==> src/rtl/stage2_pkg.sv <==
// Shared types and constants for the STAGE2 sequencer.
package stage2_pkg;

  localparam int DATA_W = 32;
  localparam int ADDR_W = 16;

  // mblock code that selects the PC path (never reads a RAM operand)
  localparam logic [2:0] MBLOCK_PC = 3'b111;
  // mblock bit that, when set, means the operand does not come from RAM
  localparam int MBLOCK_IMM_BIT = 2;

  typedef enum logic [2:0] {
    S_IDLE  = 3'd0,
    S_READ  = 3'd1,
    S_EXEC  = 3'd2,
    S_WRITE = 3'd3,
    S_DONE  = 3'd4
  } state_t;

  // True when the instruction needs a RAM operand read before the ALU result is usable.
  function automatic logic needs_ram_read(input logic [2:0] mblock);
    return (mblock != MBLOCK_PC) && (mblock[MBLOCK_IMM_BIT] == 1'b0);
  endfunction

endpackage

==> src/rtl/stage2_sequencer_ack_timer.sv <==
// Ack watchdog: counts cycles spent waiting for a RAM handshake.
// 'expired' is high during the last allowed wait cycle (count == LIMIT-1).
module ack_timer #(
  parameter int LIMIT = 255
) (
  input  logic clk,
  input  logic reset,
  input  logic clear,
  input  logic enable,
  output logic expired
);

  localparam logic [7:0] LAST = 8'(LIMIT - 1);

  logic [7:0] count_q;
  logic [7:0] count_d;

  // Next count: clear wins over enable; otherwise hold.
  always_comb begin
    count_d = count_q;
    if (clear) begin
      count_d = 8'd0;
    end else if (enable) begin
      count_d = count_q + 8'd1;
    end else begin
      count_d = count_q;
    end
  end

  // Counter register.
  always_ff @(posedge clk or posedge reset) begin
    if (reset) begin
      count_q <= 8'd0;
    end else begin
      count_q <= count_d;
    end
  end

  assign expired = (count_q == LAST);

endmodule

==> src/rtl/stage2_sequencer.sv <==
// Multi-cycle controller for the STAGE2 datapath: accept one instruction, hold the
// STAGE2 selects, optionally read a RAM operand, sample the ALU, optionally write back,
// then hand the result and branch decision downstream.
module stage2_sequencer
  import stage2_pkg::*;
#(
  parameter int ACK_TIMEOUT = 255
) (
  input  logic              clk,
  input  logic              reset,
  input  logic              in_valid,
  output logic              in_ready,
  input  logic [2:0]        in_mblock,
  input  logic [3:0]        in_alu_op,
  input  logic [7:0]        in_vr_source,
  input  logic [7:0]        in_vrw_source,
  input  logic              in_wb_en,
  input  logic              in_is_branch,
  output logic [2:0]        s2_mblock,
  output logic [3:0]        s2_alu_op,
  output logic [7:0]        s2_vr_source,
  output logic [7:0]        s2_vrw_source,
  input  logic [ADDR_W-1:0] s2_ram_address,
  input  logic [DATA_W-1:0] s2_vw_value,
  input  logic              s2_alu_is_zero,
  output logic              ram_rd_req,
  input  logic              ram_rd_ack,
  output logic              ram_wr_req,
  input  logic              ram_wr_ack,
  output logic [ADDR_W-1:0] ram_wr_addr,
  output logic [DATA_W-1:0] ram_wr_data,
  output logic              out_valid,
  input  logic              out_ready,
  output logic [DATA_W-1:0] out_result,
  output logic              out_branch,
  output logic              timeout_err
);

  state_t              state_q, state_d;
  logic [2:0]          mblock_q, mblock_d;
  logic [3:0]          alu_op_q, alu_op_d;
  logic [7:0]          vr_q, vr_d;
  logic [7:0]          vrw_q, vrw_d;
  logic                wb_en_q, wb_en_d;
  logic                is_branch_q, is_branch_d;
  logic                from_read_q, from_read_d;
  logic [DATA_W-1:0]   result_q, result_d;
  logic [ADDR_W-1:0]   wr_addr_q, wr_addr_d;
  logic                branch_q, branch_d;
  logic                timeout_err_q, timeout_err_d;
  logic                in_ready_q, in_ready_d;
  logic                rd_req_q, rd_req_d;
  logic                wr_req_q, wr_req_d;
  logic                out_valid_q, out_valid_d;

  logic                timer_clear;
  logic                timer_en;
  logic                timer_expired;

  ack_timer #(
    .LIMIT(ACK_TIMEOUT)
  ) u_ack_timer (
    .clk     (clk),
    .reset   (reset),
    .clear   (timer_clear),
    .enable  (timer_en),
    .expired (timer_expired)
  );

  // Next-state, capture and handshake-flag logic; everything holds unless a state acts.
  always_comb begin
    state_d       = state_q;
    mblock_d      = mblock_q;
    alu_op_d      = alu_op_q;
    vr_d          = vr_q;
    vrw_d         = vrw_q;
    wb_en_d       = wb_en_q;
    is_branch_d   = is_branch_q;
    from_read_d   = from_read_q;
    result_d      = result_q;
    wr_addr_d     = wr_addr_q;
    branch_d      = branch_q;
    timeout_err_d = timeout_err_q;
    timer_en      = 1'b0;

    case (state_q)
      S_IDLE: begin
        if (in_valid) begin
          mblock_d    = in_mblock;
          alu_op_d    = in_alu_op;
          vr_d        = in_vr_source;
          vrw_d       = in_vrw_source;
          wb_en_d     = in_wb_en;
          is_branch_d = in_is_branch;
          from_read_d = needs_ram_read(in_mblock);
          state_d     = needs_ram_read(in_mblock) ? S_READ : S_EXEC;
        end else begin
          state_d = S_IDLE;
        end
      end
      S_READ: begin
        // RAM data is only guaranteed during the ack cycle, so the ALU is sampled here.
        if (ram_rd_ack) begin
          result_d  = s2_vw_value;
          branch_d  = is_branch_q & s2_alu_is_zero;
          wr_addr_d = s2_ram_address;
          state_d   = S_EXEC;
        end else if (timer_expired) begin
          timeout_err_d = 1'b1;
          state_d       = S_IDLE;
        end else begin
          timer_en = 1'b1;
        end
      end
      S_EXEC: begin
        if (!from_read_q) begin
          result_d  = s2_vw_value;
          branch_d  = is_branch_q & s2_alu_is_zero;
          wr_addr_d = s2_ram_address;
        end else begin
          result_d = result_q;
        end
        state_d = wb_en_q ? S_WRITE : S_DONE;
      end
      S_WRITE: begin
        if (ram_wr_ack) begin
          state_d = S_DONE;
        end else if (timer_expired) begin
          timeout_err_d = 1'b1;
          state_d       = S_IDLE;
        end else begin
          timer_en = 1'b1;
        end
      end
      S_DONE: begin
        if (out_ready) begin
          state_d = S_IDLE;
        end else begin
          state_d = S_DONE;
        end
      end
      default: begin
        state_d = S_IDLE;
      end
    endcase

    // The wait counter restarts whenever the state changes.
    timer_clear = (state_d != state_q);

    in_ready_d  = (state_d == S_IDLE);
    rd_req_d    = (state_d == S_READ);
    wr_req_d    = (state_d == S_WRITE);
    out_valid_d = (state_d == S_DONE);
  end

  // State, captured instruction, results and registered handshake outputs.
  always_ff @(posedge clk or posedge reset) begin
    if (reset) begin
      state_q       <= S_IDLE;
      mblock_q      <= 3'd0;
      alu_op_q      <= 4'd0;
      vr_q          <= 8'd0;
      vrw_q         <= 8'd0;
      wb_en_q       <= 1'b0;
      is_branch_q   <= 1'b0;
      from_read_q   <= 1'b0;
      result_q      <= 32'd0;
      wr_addr_q     <= 16'd0;
      branch_q      <= 1'b0;
      timeout_err_q <= 1'b0;
      in_ready_q    <= 1'b1;
      rd_req_q      <= 1'b0;
      wr_req_q      <= 1'b0;
      out_valid_q   <= 1'b0;
    end else begin
      state_q       <= state_d;
      mblock_q      <= mblock_d;
      alu_op_q      <= alu_op_d;
      vr_q          <= vr_d;
      vrw_q         <= vrw_d;
      wb_en_q       <= wb_en_d;
      is_branch_q   <= is_branch_d;
      from_read_q   <= from_read_d;
      result_q      <= result_d;
      wr_addr_q     <= wr_addr_d;
      branch_q      <= branch_d;
      timeout_err_q <= timeout_err_d;
      in_ready_q    <= in_ready_d;
      rd_req_q      <= rd_req_d;
      wr_req_q      <= wr_req_d;
      out_valid_q   <= out_valid_d;
    end
  end

  assign in_ready      = in_ready_q;
  assign s2_mblock     = mblock_q;
  assign s2_alu_op     = alu_op_q;
  assign s2_vr_source  = vr_q;
  assign s2_vrw_source = vrw_q;
  assign ram_rd_req    = rd_req_q;
  assign ram_wr_req    = wr_req_q;
  assign ram_wr_addr   = wr_addr_q;
  assign ram_wr_data   = result_q;
  assign out_valid     = out_valid_q;
  assign out_result    = result_q;
  assign out_branch    = branch_q;
  assign timeout_err   = timeout_err_q;

endmodule

==> config.mk <==
export PLATFORM = asap7
export DESIGN_NAME = stage2_sequencer
export DESIGN_NICKNAME = d
export VERILOG_FILES = /design/src/rtl/stage2_pkg.sv /design/src/rtl/stage2_sequencer_ack_timer.sv /design/src/rtl/stage2_sequencer.sv
export SDC_FILE = /design/constraint.sdc
export NUM_CORES = 1
export LEC_CHECK = 0
export BUFFER_PORTS_ARGS = -buffer_cell BUFx2_ASAP7_75t_R
export CORE_MARGIN = 1.5
export CORE_UTILIZATION = 52
export CORNER = BC
export DETAILED_ROUTE_END_ITERATION = 12
export PLACE_DENSITY = 0.89
export SLEW_MARGIN = 0
export SYNTH_ARGS = -nofsm -noshare
export SYNTH_HDL_FRONTEND = slang
export SYNTH_HIERARCHICAL = 1
export SYNTH_MINIMUM_KEEP_SIZE = 0
export SYNTH_SLANG_ARGS = --single-unit
==> constraint.sdc <==
# times in ps, capacitances in fF
create_clock -name clk -period 400 [get_ports clk]
set_clock_uncertainty 20 [all_clocks]
set_input_delay 40 -clock clk [delete_from_list [all_inputs] [get_ports clk]]
set_output_delay 40 -clock clk [all_outputs]
set_load 2 [all_outputs]
== Word level (Yosys, flattened, before mapping) ==
Index checks and enable logic that the tools add are counted.

* Bits in registers: 91
* Bits of input ports: 80

* Add/sub/neg operators: 1
* Reduce and logical (&&, ||, !) cells: 9
* Eq/ne operators: 14
* Bitwise gates (word level): 2
* Muxes and demuxes: 27

{| class="wikitable"
|+ Operators with widths
! operator !! number
|-
| 32-bit 2-to-1 mux || 2
|-
| 32-bit one-hot mux with 2 select lines || 1
|-
| 16-bit 2-to-1 mux || 2
|-
| 16-bit one-hot mux with 2 select lines || 1
|-
| 8-bit 2-to-1 mux || 2
|-
| 3-bit 2-to-1 mux || 5
|-
| 3-bit one-hot mux with 5 select lines || 1
|-
| 3-bit by 2-bit == test with 1-bit output, second input constant || 3
|-
| 8-bit by 1-bit adder with 8-bit output, second input constant || 1
|-
| 8-bit == test, second input constant || 1
|-
| 1-bit 2-to-1 mux || 8
|-
| 2-bit != test, second input constant || 4
|-
| 3-bit by 1-bit == test with 1-bit output, second input constant || 2
|-
| 3-bit == test, second input constant || 2
|-
| 3-bit logical NOT || 2
|-
| 1-bit one-hot mux with 2 select lines || 3
|-
| 3-bit AND reduction || 2
|-
| 2-bit nonzero test || 3
|-
| 2-bit 2-to-1 mux || 2
|-
| 3-bit != test || 1
|-
| 3-bit != test, second input constant || 1
|-
| 2-bit AND reduction || 1
|-
| 1-bit bitwise AND || 1
|-
| 1-bit logical AND || 1
|-
| 1-bit inverter || 1
|}

== Logic depth before layout (Yosys ltp) ==
Gate-level depths: netlist of run 1.

* Word-level depth: 7
* Depth in mapped cells: 12
* Gate-level depth less buffers: 10

== By module ==
Netlist of run 1, hierarchy kept.

{| class="wikitable"
|+ Modules (own cells, without submodules)
! module !! cells each !! times used !! sequential area each (um2) !! area an instance (um2)
|-
| stage2_sequencer || 419 || 1 || 31.085 || 64.881
|-
| ack_timer || 54 || 1 || 3.033 || 7.800
|}

== Least setup slack after synthesis of run 1 ==
OpenSTA, ideal clock, no wires.

* Path type: register -> register
* From: register u_ack_timer.count_q[2]
* To: register u_ack_timer.count_q[6]
* Path slack: 87.4 ps
* Cell stages (with the launch flop): 13
* Arrival time: 277.9 ps
* Period minus slack after synthesis: 312.6 ps
* Cells stage by stage: DFFASRHQNx1 -> BUFx6f -> OR5x1 -> OR4x2 -> INVx1 -> OR3x1 -> OAI21x1 -> NAND2x1 -> AO221x1 -> BUFx2 -> OR2x2 -> AND5x1 -> OA21x2

* Word-level cells in the longest chain between the ends: 6

{| class="wikitable"
|+ Ends and longest elaborated chain
! what !! line !! RTL
|-
| start, declared || stage2_sequencer_ack_timer.sv:15 || <nowiki>logic [7:0] count_q;</nowiki>
|-
| start signal, assigned || stage2_sequencer_ack_timer.sv:35 || <nowiki>count_q <= count_d;</nowiki>
|-
| 8-bit == test * || stage2_sequencer_ack_timer.sv:39 || <nowiki>assign expired = (count_q == LAST);</nowiki>
|-
| net timer_expired || stage2_sequencer.sv:58 || <nowiki>logic timer_expired;</nowiki>
|-
| 3-bit 2-to-1 mux * || stage2_sequencer.sv:108, stage2_sequencer.sv:128 ||
|-
| 3-bit 2-to-1 mux, on equally long branches || stage2_sequencer.sv:126, stage2_sequencer.sv:103 ||
|-
| 3-bit one-hot mux with 5 select lines * || stage2_sequencer.sv:86 || <nowiki>case (state_q)</nowiki>
|-
| 3-bit != test * || stage2_sequencer.sv:148 || <nowiki>timer_clear = (state_d != state_q);</nowiki>
|-
| net timer_clear || stage2_sequencer.sv:56 || <nowiki>logic timer_clear;</nowiki>
|-
| 8-bit 2-to-1 mux or 2-bit nonzero test (tied branches) || -- ||
|}

Mark *: on every way through the listed nets, which the timed path passes. The rest lies on a longest branch. The select of a mux whose other input is x is not followed.
A chain may end at the register's enable or synchronous reset.

== Worst setup path in the final report of run 1 ==
Ends and elaborated chain as after synthesis.

==> results of run 1 <==
-- flip-flops by register name, indices dropped and copies added, names as in the netlist, 2 cells and up --
signal / cells
s2_vrw_source: 8
state_q: 2
ram_wr_addr: 16
s2_mblock: 3
s2_alu_op: 4
out_result: 32
s2_vr_source: 8
u_ack_timer/count_q: 8
-- logic make-up after synthesis --
group	count (synthesis)	share of synthesized area, %
buffers and inverters	165	13.5
AOI/OAI and AO/OA	146	30.5
DFF	90	46.9
and+or+nand+nor	69	8.69
other	2	0.120
xor gates and xnor gates	1	0.221
-- where the power goes --
part           switching (mW)  internal, mW  leakage (nW)
logic                   0.593         0.550          33.5
clock network           0.122        0.0740          1.20
registers              0.0879         0.570          10.8
-- per-layer routing --
layer	up-vias	GRT usage, %	part of all wire [%]	routed length, µm
M1	2072	-	-	-
M2	3084	20.3	34	606
M3	491	19.7	49	885
M4	97	3.83	12	218
M5	0	3.89	5.1	91
M6	0	0	0	0
M7	-	0	0	0
-- tightest hold or removal path: stages --
cell and delay, ps:
BUFx2 10, BUFx2 13, AO211x2 12, OA21x2 11
-- cells in the final DEF, fill, tap and decap left out, drive strengths merged, types with 3 or more instances in the layout --
cell,instances
AND3,6
NAND2,29
AO211,48
DFFASRHQN,90
TIEHI,90
OA21,76
OR3,8
AND2,8
BUF,307
AO21,4
NOR2,6
OR2,3
INV,106
OA31,3
OAI21,4
OR4,3
-- final timing paths --
path,depth (start not counted),startpoint,end,slack [ps]
setup / recovery,10,u_ack_timer/count_q[2],u_ack_timer/count_q[6],64
hold / removal,4,s2_vw_value[31],out_result[31],3
setup reg to reg,10,u_ack_timer/count_q[2],u_ack_timer/count_q[6],64
hold reg to reg,2,timeout_err,timeout_err,26
max in group asynchronous,4,reset,ram_wr_addr[10],252
min in group asynchronous,4,reset,u_ack_timer/count_q[7],6
-- area by class of cell --
type / count / area share (%)
sequential: 90 / 35.2
multi-input combinational: 216 / 29.5
timing repair buffer: 297 / 22.4
inverter: 100 / 4.60
tie: 90 / 4.06
tap: 86 / 2.58
clock buffer: 10 / 1.13
clock inverter: 6 / 0.511
-- what timing repair did --
item	in CTS	in global routing
gates resized for setup	0	0
hold endpoints to repair	84	1
hold buffers	102	1
-- metrics by stage --
step,power [mW],cells
final,2.00,895
after CTS,1.99,894
after global routing,2.06,895
after global placement,1.75,776
after floorplan,1.56,561
after detailed placement,1.77,776
==> load_flow_metrics.sql, run 1 <==
INSERT INTO impl_metrics (metric_group, metric, value, unit) VALUES
('logic_synthesis', 'syn-mean-instance-area', '0.154', 'µm²'),
('critical_path', 'required_worst_endpoint', '418', 'ps'),
('critical_path', 'setup.worst_path.class', 'flop to flop', ''),
('cts', 'cts_num_sinks', '90', ''),
('floorplan', 'floorplan.initialDensity', '53.2', '%'),
('placement', 'dp_hpwl', '1230', 'µm'),
('power', 'static-leakage-power', '45.4', 'nW'),
('grt', 'groute.usage.overall', '9.73', '%'),
('final_layout', 'layout_cell_share_with_drive_strength_beyond_1', '57.2', '%'),
('logic_synthesis', 'netlist-cell-type-count', '34', ''),
('floorplan', 'core-area', '137', 'µm²'),
('floorplan', 'chipHeight', '14.8', 'µm'),
('final_layout', 'diodes', '0', ''),
('final_layout', 'final_area', '97.0', 'µm²'),
('logic_synthesis', 'syn_inst', '473', ''),
('drt', 'viasPerCell', '6.42', ''),
('critical_path', 'arrival', '354', 'ps'),
('power', 'power_density', '20600', 'mW/mm²'),
('logic_synthesis', 'synth.ff_latch_count', '90', ''),
('floorplan', 'dieWidth', '14.8', 'µm'),
('critical_path', 'path_delay_family', 'simple AND/OR/NAND/NOR gates', ''),
('final_layout', 'seq_area', '34.1', 'µm²'),
('logic_synthesis', 'synth_async_reset_ratio', '100', '%'),
('cts', 'clk_pin_slew', '22', 'ps'),
('placement', 'place_congestion', '0.562', ''),
('sta', 'min_period', '336', 'ps'),
('sta', 'timing_worst_slew_pin_value', '171', 'ps'),
('final_layout', 'num-fill-cells', '592', ''),
('final_layout', 'multiInputGateArea', '28.7', 'µm²'),
('logic_synthesis', 'synth.largest_area_cell', 'DFFASRHQNx1', ''),
('logic_synthesis', 'synth.top_cells.by_area', 'DFFASRHQNx1 47%, AO211x2 15%, OA21x2 11%', ''),
('run_status', 'outcome', 'completed', ''),
('critical_path', 'worstPathMaxFanout', '7', ''),
('drt', 'initialDrtViolationCount', '170', ''),
('job', 'maxCapViolCount', '0', ''),
('cts', 'post_cts_setup_repair_buffer_count', '0', ''),
('cts', 'ctsHtreeMaxLevel', '3', ''),
('cts', 'cts_buffer_depth', '2', ''),
('logic_synthesis', 'synth_top_cells_by_count', '98 x INVx1, 90 x DFFASRHQNx1, 76 x OA21x2', ''),
('drt', 'drt_pre_antenna_iters', '3', ''),
('drt', 'totalWireLength', '1800', 'µm'),
('final_layout', 'finalCoreUtilization', '71.0', '%'),
('final_layout', 'syn_to_final_growth', '33.5', '%'),
('cts', 'cts_tree', 'built', ''),
('cts', 'clk_root_buffer_cell', 'BUFx4', ''),
('final_layout', 'finish.net_count', '884', ''),
('logic_synthesis', 'synthesis.area', '72.7', 'µm²'),
('critical_path', 'cp_slowest_cell', 'DFFASRHQNx1', ''),
('sta', 'clock.fmax', '2980', 'MHz'),
('critical_path', 'kind_of_end_point_of_the_critical_path', 'flop', ''),
('cts', 'worst_skew_pair.late_latency', '50', 'ps'),
('grt', 'largest_net_degree_at_the_start_of_global_routing', '53', ''),
('placement', 'port_buffers', '188', ''),
('sta', 'final.setup.worst_slack', '64.0', 'ps'),
('min_path', 'min_path_type', 'input port to flop', ''),
('sta', 'drv_slew', '0', ''),
('critical_path', 'path_buf_inv', '1', ''),
('sta', 'grt_setup_unrepaired', 'false', ''),
('floorplan', 'floorplan.die_area', '220', 'µm²'),
('grt', 'grt-ovfl-total', '0', ''),
('logic_synthesis', 'synth_largest_type_area_fraction', '46.9', '%'),
('floorplan', 'core.rowCount', '43', ''),
('sta', 'number_of_hold_slack_violations_in_the_final_timing_report', '0', ''),
('sta', 'report.final.setup_viol', '0', ''),
('power', 'ir_drop', '9320', 'µV'),
('sta', 'worst_hold_slack', '2.78', 'ps'),
('placement', 'dpl_worst_slack', '68.7', 'ps'),
('critical_path', 'critical-path-max-stage-delay', '64', 'ps'),
('sta', 'timing.setup.tns', '0', 'ps'),
('sta', 'period_share', '84.0', '%'),
('sta', 'max_slew_margin', '46.5', '%');
(Power assumes the default switching activity.)
==> run 2, diff against run 1 <==
==> constraint.sdc (replaced) <==
# times in ps, capacitances in fF
create_clock -name clk -period 340 [get_ports clk]
set_clock_uncertainty 20 [all_clocks]
set_input_delay 34 -clock clk [delete_from_list [all_inputs] [get_ports clk]]
set_output_delay 34 -clock clk [all_outputs]
set_load 2 [all_outputs]
==> load_flow_metrics.sql, run 2 (synthesis gave the netlist of run 1 again) <==
INSERT INTO impl_metrics (metric_group, metric, value, unit) VALUES
('cts', 'numCtsBuffers', '9', ''),
('run_status', 'outcome', 'completed', ''),
('final_layout', 'largest_reg_flops', '32', ''),
('critical_path', 'path_buf_inv', '1', ''),
('floorplan', 'floorplan.initialDensity', '53.2', '%'),
('critical_path', 'critical-path-max-stage-delay', '56', 'ps'),
('drt', 'drc', '0', ''),
('critical_path', 'path_cells', 'OR5x1 > OR4x2 > INVx1 > OR3x1 > OAI21x1 > NAND2x1 > AO221x1 > OR2x2 > AND5x1 > OA21x2', ''),
('power', 'static-leakage-power', '49.6', 'nW'),
('placement', 'port_buffers', '188', ''),
('cts', 'clk_root_buffer_cell', 'BUFx4', ''),
('grt', 'grt_util_m4', '3.65', '%'),
('floorplan', 'core.rowCount', '43', ''),
('final_layout', 'finish.net_count', '953', ''),
('critical_path', 'arrival', '330', 'ps'),
('sta', 'grt_setup_unrepaired', 'false', ''),
('critical_path', 'start_kind', 'flop', ''),
('job', 'maxCapViolCount', '0', ''),
('sta', 'period_share', '91.4', '%'),
('min_path', 'min_path_type', 'input port to asynchronous set/reset pin', ''),
('power', 'power_density', '24000', 'mW/mm²'),
('drt', 'totalWireLength', '1970', 'µm'),
('floorplan', 'io_pins', '189', ''),
('drt', 'viasPerCell', '6.32', ''),
('floorplan', 'core-area', '137', 'µm²'),
('critical_path', 'cp_slowest_cell', 'DFFASRHQNx1', ''),
('grt', 'grt-ovfl-total', '0', ''),
('placement', 'dp_hpwl', '1250', 'µm'),
('grt', 'grt_util_m2', '22.2', '%'),
('cts', 'cts_num_sinks', '90', ''),
('cts', 'worst_skew_pair.late_latency', '49', 'ps'),
('critical_path', 'setup.worst_path.class', 'flop to flop', ''),
('sta', 'clock.fmax', '3220', 'MHz'),
('critical_path', 'kind_of_end_point_of_the_critical_path', 'flop', ''),
('power', 'ir_drop', '8600', 'µV'),
('sta', 'timing.setup.tns', '0', 'ps'),
('drt', 'drt_pre_antenna_iters', '4', ''),
('critical_path', 'startpoint', 'u_ack_timer/count_q[3]', ''),
('cts', 'clk_pin_slew', '22', 'ps'),
('critical_path', 'regToRegEndpoint', 'u_ack_timer/count_q[6]', ''),
('grt', 'groute.usage.overall', '10.6', '%'),
('final_layout', 'most-common-layout-cells', '359 x BUFx2, 96 x INVx1, 90 x DFFASRHQNx1, 90 x TIEHIx1, 76 x OA21x2', ''),
('grt', 'gr-usage-m3', '21.8', '%'),
('critical_path', 'rr_worst_depth', '10', ''),
('critical_path', 'path_delay_family', 'simple AND/OR/NAND/NOR gates', ''),
('sta', 'drv_slew', '0', ''),
('floorplan', 'dieWidth', '14.8', 'µm'),
('sta', 'timing_worst_slew_pin_value', '162', 'ps'),
('drt', 'm4WireLength', '237', 'µm'),
('sta', 'report.final.setup_viol', '0', ''),
('critical_path', 'setup.reg_to_reg.worst_slack', '29', 'ps'),
('critical_path', 'worstPathMaxFanout', '5', ''),
('drt', 'dr_wl_m3', '987', 'µm'),
('placement', 'place_congestion', '0.571', ''),
('cts', 'cts_tree', 'built', ''),
('drt', 'avgRoutedWirePerCell', '2.05', 'µm'),
('grt', 'largest_net_degree_at_the_start_of_global_routing', '53', ''),
('sta', 'number_of_hold_slack_violations_in_the_final_timing_report', '0', ''),
('drt', 'initialDrtViolationCount', '183', ''),
('drt', 'dr_total_vias', '6088', ''),
('sta', 'worst_hold_slack', '1.89', 'ps'),
('final_layout', 'diodes', '0', ''),
('floorplan', 'floorplan.die_area', '220', 'µm²'),
('grt', 'globalRoute.busiestLayer', 'M2', ''),
('sta', 'min_period', '311', 'ps'),
('grt', 'grt_first_pass_wirelength', '3050', 'µm'),
('drt', 'detail-route-antenna-nets', '0', ''),
('cts', 'cts_buffer_depth', '2', ''),
('final_layout', 'syn_to_final_growth', '41.4', '%'),
('final_layout', 'layout_cell_share_with_drive_strength_beyond_1', '60.6', '%'),
('cts', 'ctsHtreeMaxLevel', '3', ''),
('critical_path', 'worst-path-stages', '10', ''),
('drt', 'm2_length', '650', 'µm'),
('sta', 'max_slew_margin', '49.4', '%'),
('critical_path', 'required_worst_endpoint', '359', 'ps'),
('critical_path', 'worst_setup_path_endpoint', 'u_ack_timer/count_q[6]', ''),
('grt', 'first_global_vias', '5911', ''),
('final_layout', 'final_common_cell', 'BUFx2', ''),
('floorplan', 'chipHeight', '14.8', 'µm'),
('critical_path', 'timing.rr.start', 'u_ack_timer/count_q[3]', '');
run 2: cell types whose count changed in the layout (fill, tap and decap cells not counted):
cell and change:
BUFx3 -1, BUFx6f +3, BUFx12 +4, INVx3 -1, INVx4 -3, BUFx2 +68
BUFx8 -1
run 2: worst register-to-register path, delay by kind of cell (launching register included):
| kind | cells | stage delay [ps] |
|---|---|---|
| simple gates | 6 | 157 |
| flops | 1 | 56 |
| compound gates | 3 | 53 |
| buf+inv | 1 | 14 |
run 2: layout make-up:
class                   instances  area, µm²
clock buffers                  14       1.92
well taps                      86       2.51
tie cells                      90       3.94
multi-input cells             216       28.7
inverters                     100       4.46
repair buffers                366       27.0
fillers                       542       33.9
clock inverters                 2      0.160
flip-flops and latches         90       34.1
run 2: timing repair:
| item | 4_1_cts | 5_1_grt |
|---|---|---|
| hold buffers | 160 | 10 |
| endpoints found under the hold margin | 105 | 10 |
| setup buffers | 0 | 0 |
| resized for setup | 0 | 0 |
run 2: routing by layer:
layer | vias to the layer above | part of all wire, %
M7 | - | 0
M6 | 0 | 0
M5 | 0 | 5.0
M4 | 115 | 12
M3 | 532 | 50
M2 | 3231 | 33
M1 | 2210 | -
run 2: worst min-delay path by stage:
stage | from | endpoint
global placement | reset | u_ack_timer/count_q[1]
CTS | ram_rd_ack | state_q[1]
floorplan | reset | u_ack_timer/count_q[0]
global route | in_vrw_source[4] | s2_vrw_source[4]
detailed placement | reset | u_ack_timer/count_q[1]
finish | reset | out_result[29]
run 2: where the power goes:
part	leakage, nW	switching [mW]	internal [mW]
clock network	1.76	0.136	0.149
registers	10.8	0.106	0.671
logic	37.1	0.718	0.685
run 2: stage by stage:
step	utilization [%]	cell area, µm²	power [mW]	cells	setup WS, ps
4_1_cts	74.6	102	2.44	954	32.8
3_3_place_gp	64.6	88.3	2.08	778	40.3
2_1_floorplan	-	76.5	1.83	561	27.4
5_1_grt	75.2	103	2.54	964	22.1
6_report	75.2	103	2.46	964	29.3
3_5_place_dp	64.6	88.3	2.10	778	34.8
==> run 3, diff against run 2 <==
--- a/config.mk
+++ b/config.mk
@@ -6,11 +6,12 @@
 export NUM_CORES = 1
 export LEC_CHECK = 0
 export BUFFER_PORTS_ARGS = -buffer_cell BUFx2_ASAP7_75t_R
+export CAP_MARGIN = 10
 export CORE_MARGIN = 1.5
-export CORE_UTILIZATION = 52
+export CORE_UTILIZATION = 56
 export CORNER = BC
 export DETAILED_ROUTE_END_ITERATION = 12
-export PLACE_DENSITY = 0.89
+export PLACE_DENSITY = 0.88
 export SLEW_MARGIN = 0
 export SYNTH_ARGS = -nofsm -noshare
 export SYNTH_HDL_FRONTEND = slang
==> constraint.sdc (replaced) <==
# times in ps, capacitances in fF
create_clock -name clk -period 360 [get_ports clk]
set_clock_uncertainty 20 [all_clocks]
set_input_delay 36 -clock clk [delete_from_list [all_inputs] [get_ports clk]]
set_output_delay 36 -clock clk [all_outputs]
set_load 2 [all_outputs]
==> load_flow_metrics.sql, run 3 (synthesis gave the netlist of run 1 again) <==
INSERT INTO impl_metrics (metric_group, metric, value, unit) VALUES
('run_status', 'outcome', 'completed', ''),
('sta', 'number_of_hold_slack_violations_in_the_final_timing_report', '0', ''),
('sta', 'timing.setup.tns', '0', 'ps'),
('power', 'total_internal_power', '1.40', 'mW'),
('drt', 'drc', '0', ''),
('power', 'power.share.sequential', '32.1', '%'),
('final_layout', 'largest_reg_flops', '32', ''),
('sta', 'clock.fmax', '3050', 'MHz'),
('job', 'maxCapViolCount', '0', ''),
('power', 'design_power', '2.29', 'mW'),
('floorplan', 'floorplan.die_area', '207', 'µm²'),
('floorplan', 'chipHeight', '14.4', 'µm'),
('cts', 'numCtsBuffers', '9', ''),
('drt', 'avgRoutedWirePerCell', '2.07', 'µm'),
('power', 'net-switching-power', '0.888', 'mW'),
('critical_path', 'start_kind', 'flop', ''),
('grt', 'grt-ovfl-total', '0', ''),
('drt', 'detail-route-antenna-nets', '0', ''),
('final_layout', 'layout_cell_share_with_drive_strength_beyond_1', '58.6', '%'),
('cts', 'ctsHtreeMaxLevel', '3', ''),
('grt', 'largest_net_degree_at_the_start_of_global_routing', '53', ''),
('critical_path', 'setup.worst_path.class', 'flop to flop', ''),
('final_layout', 'diodes', '0', ''),
('drt', 'viasPerCell', '6.40', ''),
('drt', 'dr_total_vias', '5873', ''),
('sta', 'timing_worst_slew_pin_value', '162', 'ps'),
('drt', 'initialDrtViolationCount', '143', ''),
('critical_path', 'worstPathMaxFanout', '7', ''),
('final_layout', 'num-fill-cells', '479', ''),
('final_layout', 'final_common_cell', 'BUFx2', ''),
('sta', 'max_slew_margin', '49.4', '%'),
('cts', 'cts_num_sinks', '90', ''),
('power', 'power_frac_clock', '11.6', '%'),
('power', 'p_sw_share', '38.8', '%'),
('floorplan', 'core-area', '126', 'µm²'),
('power', 'power_density', '23000', 'mW/mm²'),
('placement', 'port_buffers', '188', ''),
('sta', 'min_period', '328', 'ps'),
('floorplan', 'dieWidth', '14.4', 'µm'),
('power', 'ir_drop', '9130', 'µV'),
('floorplan', 'io_pins', '189', ''),
('critical_path', 'arrival', '342', 'ps'),
('cts', 'cts_buffer_depth', '2', ''),
('power', 'share_comb_of_total_power', '56.3', '%'),
('critical_path', 'startpoint', 'u_ack_timer/count_q[3]', ''),
('sta', 'report.final.setup_viol', '0', ''),
('sta', 'drv_slew', '0', ''),
('floorplan', 'floorplan.initialDensity', '57.9', '%'),
('sta', 'period_share', '91.0', '%'),
('min_path', 'min_path_type', 'input port to asynchronous set/reset pin', ''),
('placement', 'dp_hpwl', '1250', 'µm'),
('final_layout', 'syn_to_final_growth', '36.8', '%'),
('cts', 'worst_skew_pair.late_latency', '48', 'ps'),
('critical_path', 'kind_of_end_point_of_the_critical_path', 'flop', ''),
('cts', 'clk_pin_slew', '18', 'ps'),
('placement', 'placedCellCount', '773', ''),
('cts', 'post_cts_resize_count', '0', ''),
('floorplan', 'core.rowCount', '41', ''),
('cts', 'cts_tree', 'built', ''),
('cts', 'clk_root_buffer_cell', 'BUFx4', ''),
('power', 'static-leakage-power', '47.4', 'nW'),
('grt', 'first_global_vias', '5554', ''),
('critical_path', 'timing.rr.start', 'u_ack_timer/count_q[3]', ''),
('placement', 'place_congestion', '0.584', ''),
('final_layout', 'final_cells', '917', ''),
('grt', 'groute.usage.overall', '10.7', '%'),
('grt', 'grt_first_pass_wirelength', '2910', 'µm'),
('drt', 'drt_pre_antenna_iters', '4', ''),
('sta', 'grt_setup_unrepaired', 'false', ''),
('final_layout', 'finish.net_count', '911', ''),
('drt', 'totalWireLength', '1900', 'µm'),
('critical_path', 'required_worst_endpoint', '374', 'ps'),
('final_layout', 'most-common-layout-cells', '318 x BUFx2, 96 x INVx1, 90 x DFFASRHQNx1, 90 x TIEHIx1, 76 x OA21x2', '');
## run 3: changes by cell type in the layout (fill, tap and decap cells not counted)
cell,delta
BUFx8,+2
INVx4,-1
INVx3,-1
BUFx2,-41
BUFx6f,-1
BUFx12,-1
## run 3: layout make-up
| type | count | area, µm² | area share [%] |
|---|---|---|---|
| tie | 90 | 3.94 | 3.96 |
| tap | 82 | 2.39 | 2.40 |
| multi-input combinational | 216 | 28.7 | 28.8 |
| sequential | 90 | 34.1 | 34.3 |
| inverter | 100 | 4.46 | 4.49 |
| timing repair buffer | 324 | 23.8 | 24.0 |
| clock buffer | 15 | 2.04 | 2.05 |
## run 3: final timing paths
check / depth (start not counted) / end / slack [ps]
min: 3 / timeout_err / 1
min in group clk: 4 / ram_wr_addr[11] / 2
max: 10 / u_ack_timer/count_q[6] / 32
max in group asynchronous: 4 / ram_wr_addr[4] / 231
max reg2reg: 10 / u_ack_timer/count_q[6] / 32
min reg2reg: 2 / timeout_err / 27
## run 3: stage by stage
stage	cell area, µm²	utilization, %	hold slack (ps)	worst slack [ps]
6_report	99.5	79.2	1.46	32.3
5_1_grt	99.5	79.2	-0.805	28.8
4_1_cts	98.1	78.1	0.0342	35.3
3_5_place_dp	88.0	70.1	26.4	38.6
3_3_place_gp	88.0	70.1	26.1	43.8
2_1_floorplan	76.5	-	13.3	47.4
## run 3: per-layer routing
| metal | vias up | global-route usage [%] | routed length, µm |
|---|---|---|---|
| M7 | - | 0 | 0 |
| M6 | 0 | 0 | 0 |
| M5 | 0 | 4.03 | 93 |
| M4 | 101 | 4.30 | 229 |
| M3 | 499 | 21.5 | 932 |
| M2 | 3148 | 22.9 | 643 |
| M1 | 2125 | - | - |
## run 3: power by group through the flow
stage / clock, mW / combinational, mW / sequential, mW
floorplan: 0 / 1.01 / 0.719
global placement: 0 / 1.22 / 0.737
detailed placement: 0 / 1.24 / 0.741
CTS: 0.267 / 1.27 / 0.731
global route: 0.277 / 1.34 / 0.740
finish: 0.265 / 1.29 / 0.733
## run 3: critical path, stage by stage (launching register included)
cell and delay (ps):
DFFASRHQNx1 56, OR5x1 40, OR4x2 32, INVx1 14, OR3x1 18, OAI21x1 13
NAND2x1 13, AO221x1 36, OR2x2 27, AND5x1 30, OA21x2 16
## run 3: what timing repair did
item / in CTS / in global routing
hold buffers: 110 / 19
setup buffers: 0 / 0
hold endpoints to repair: 115 / 19
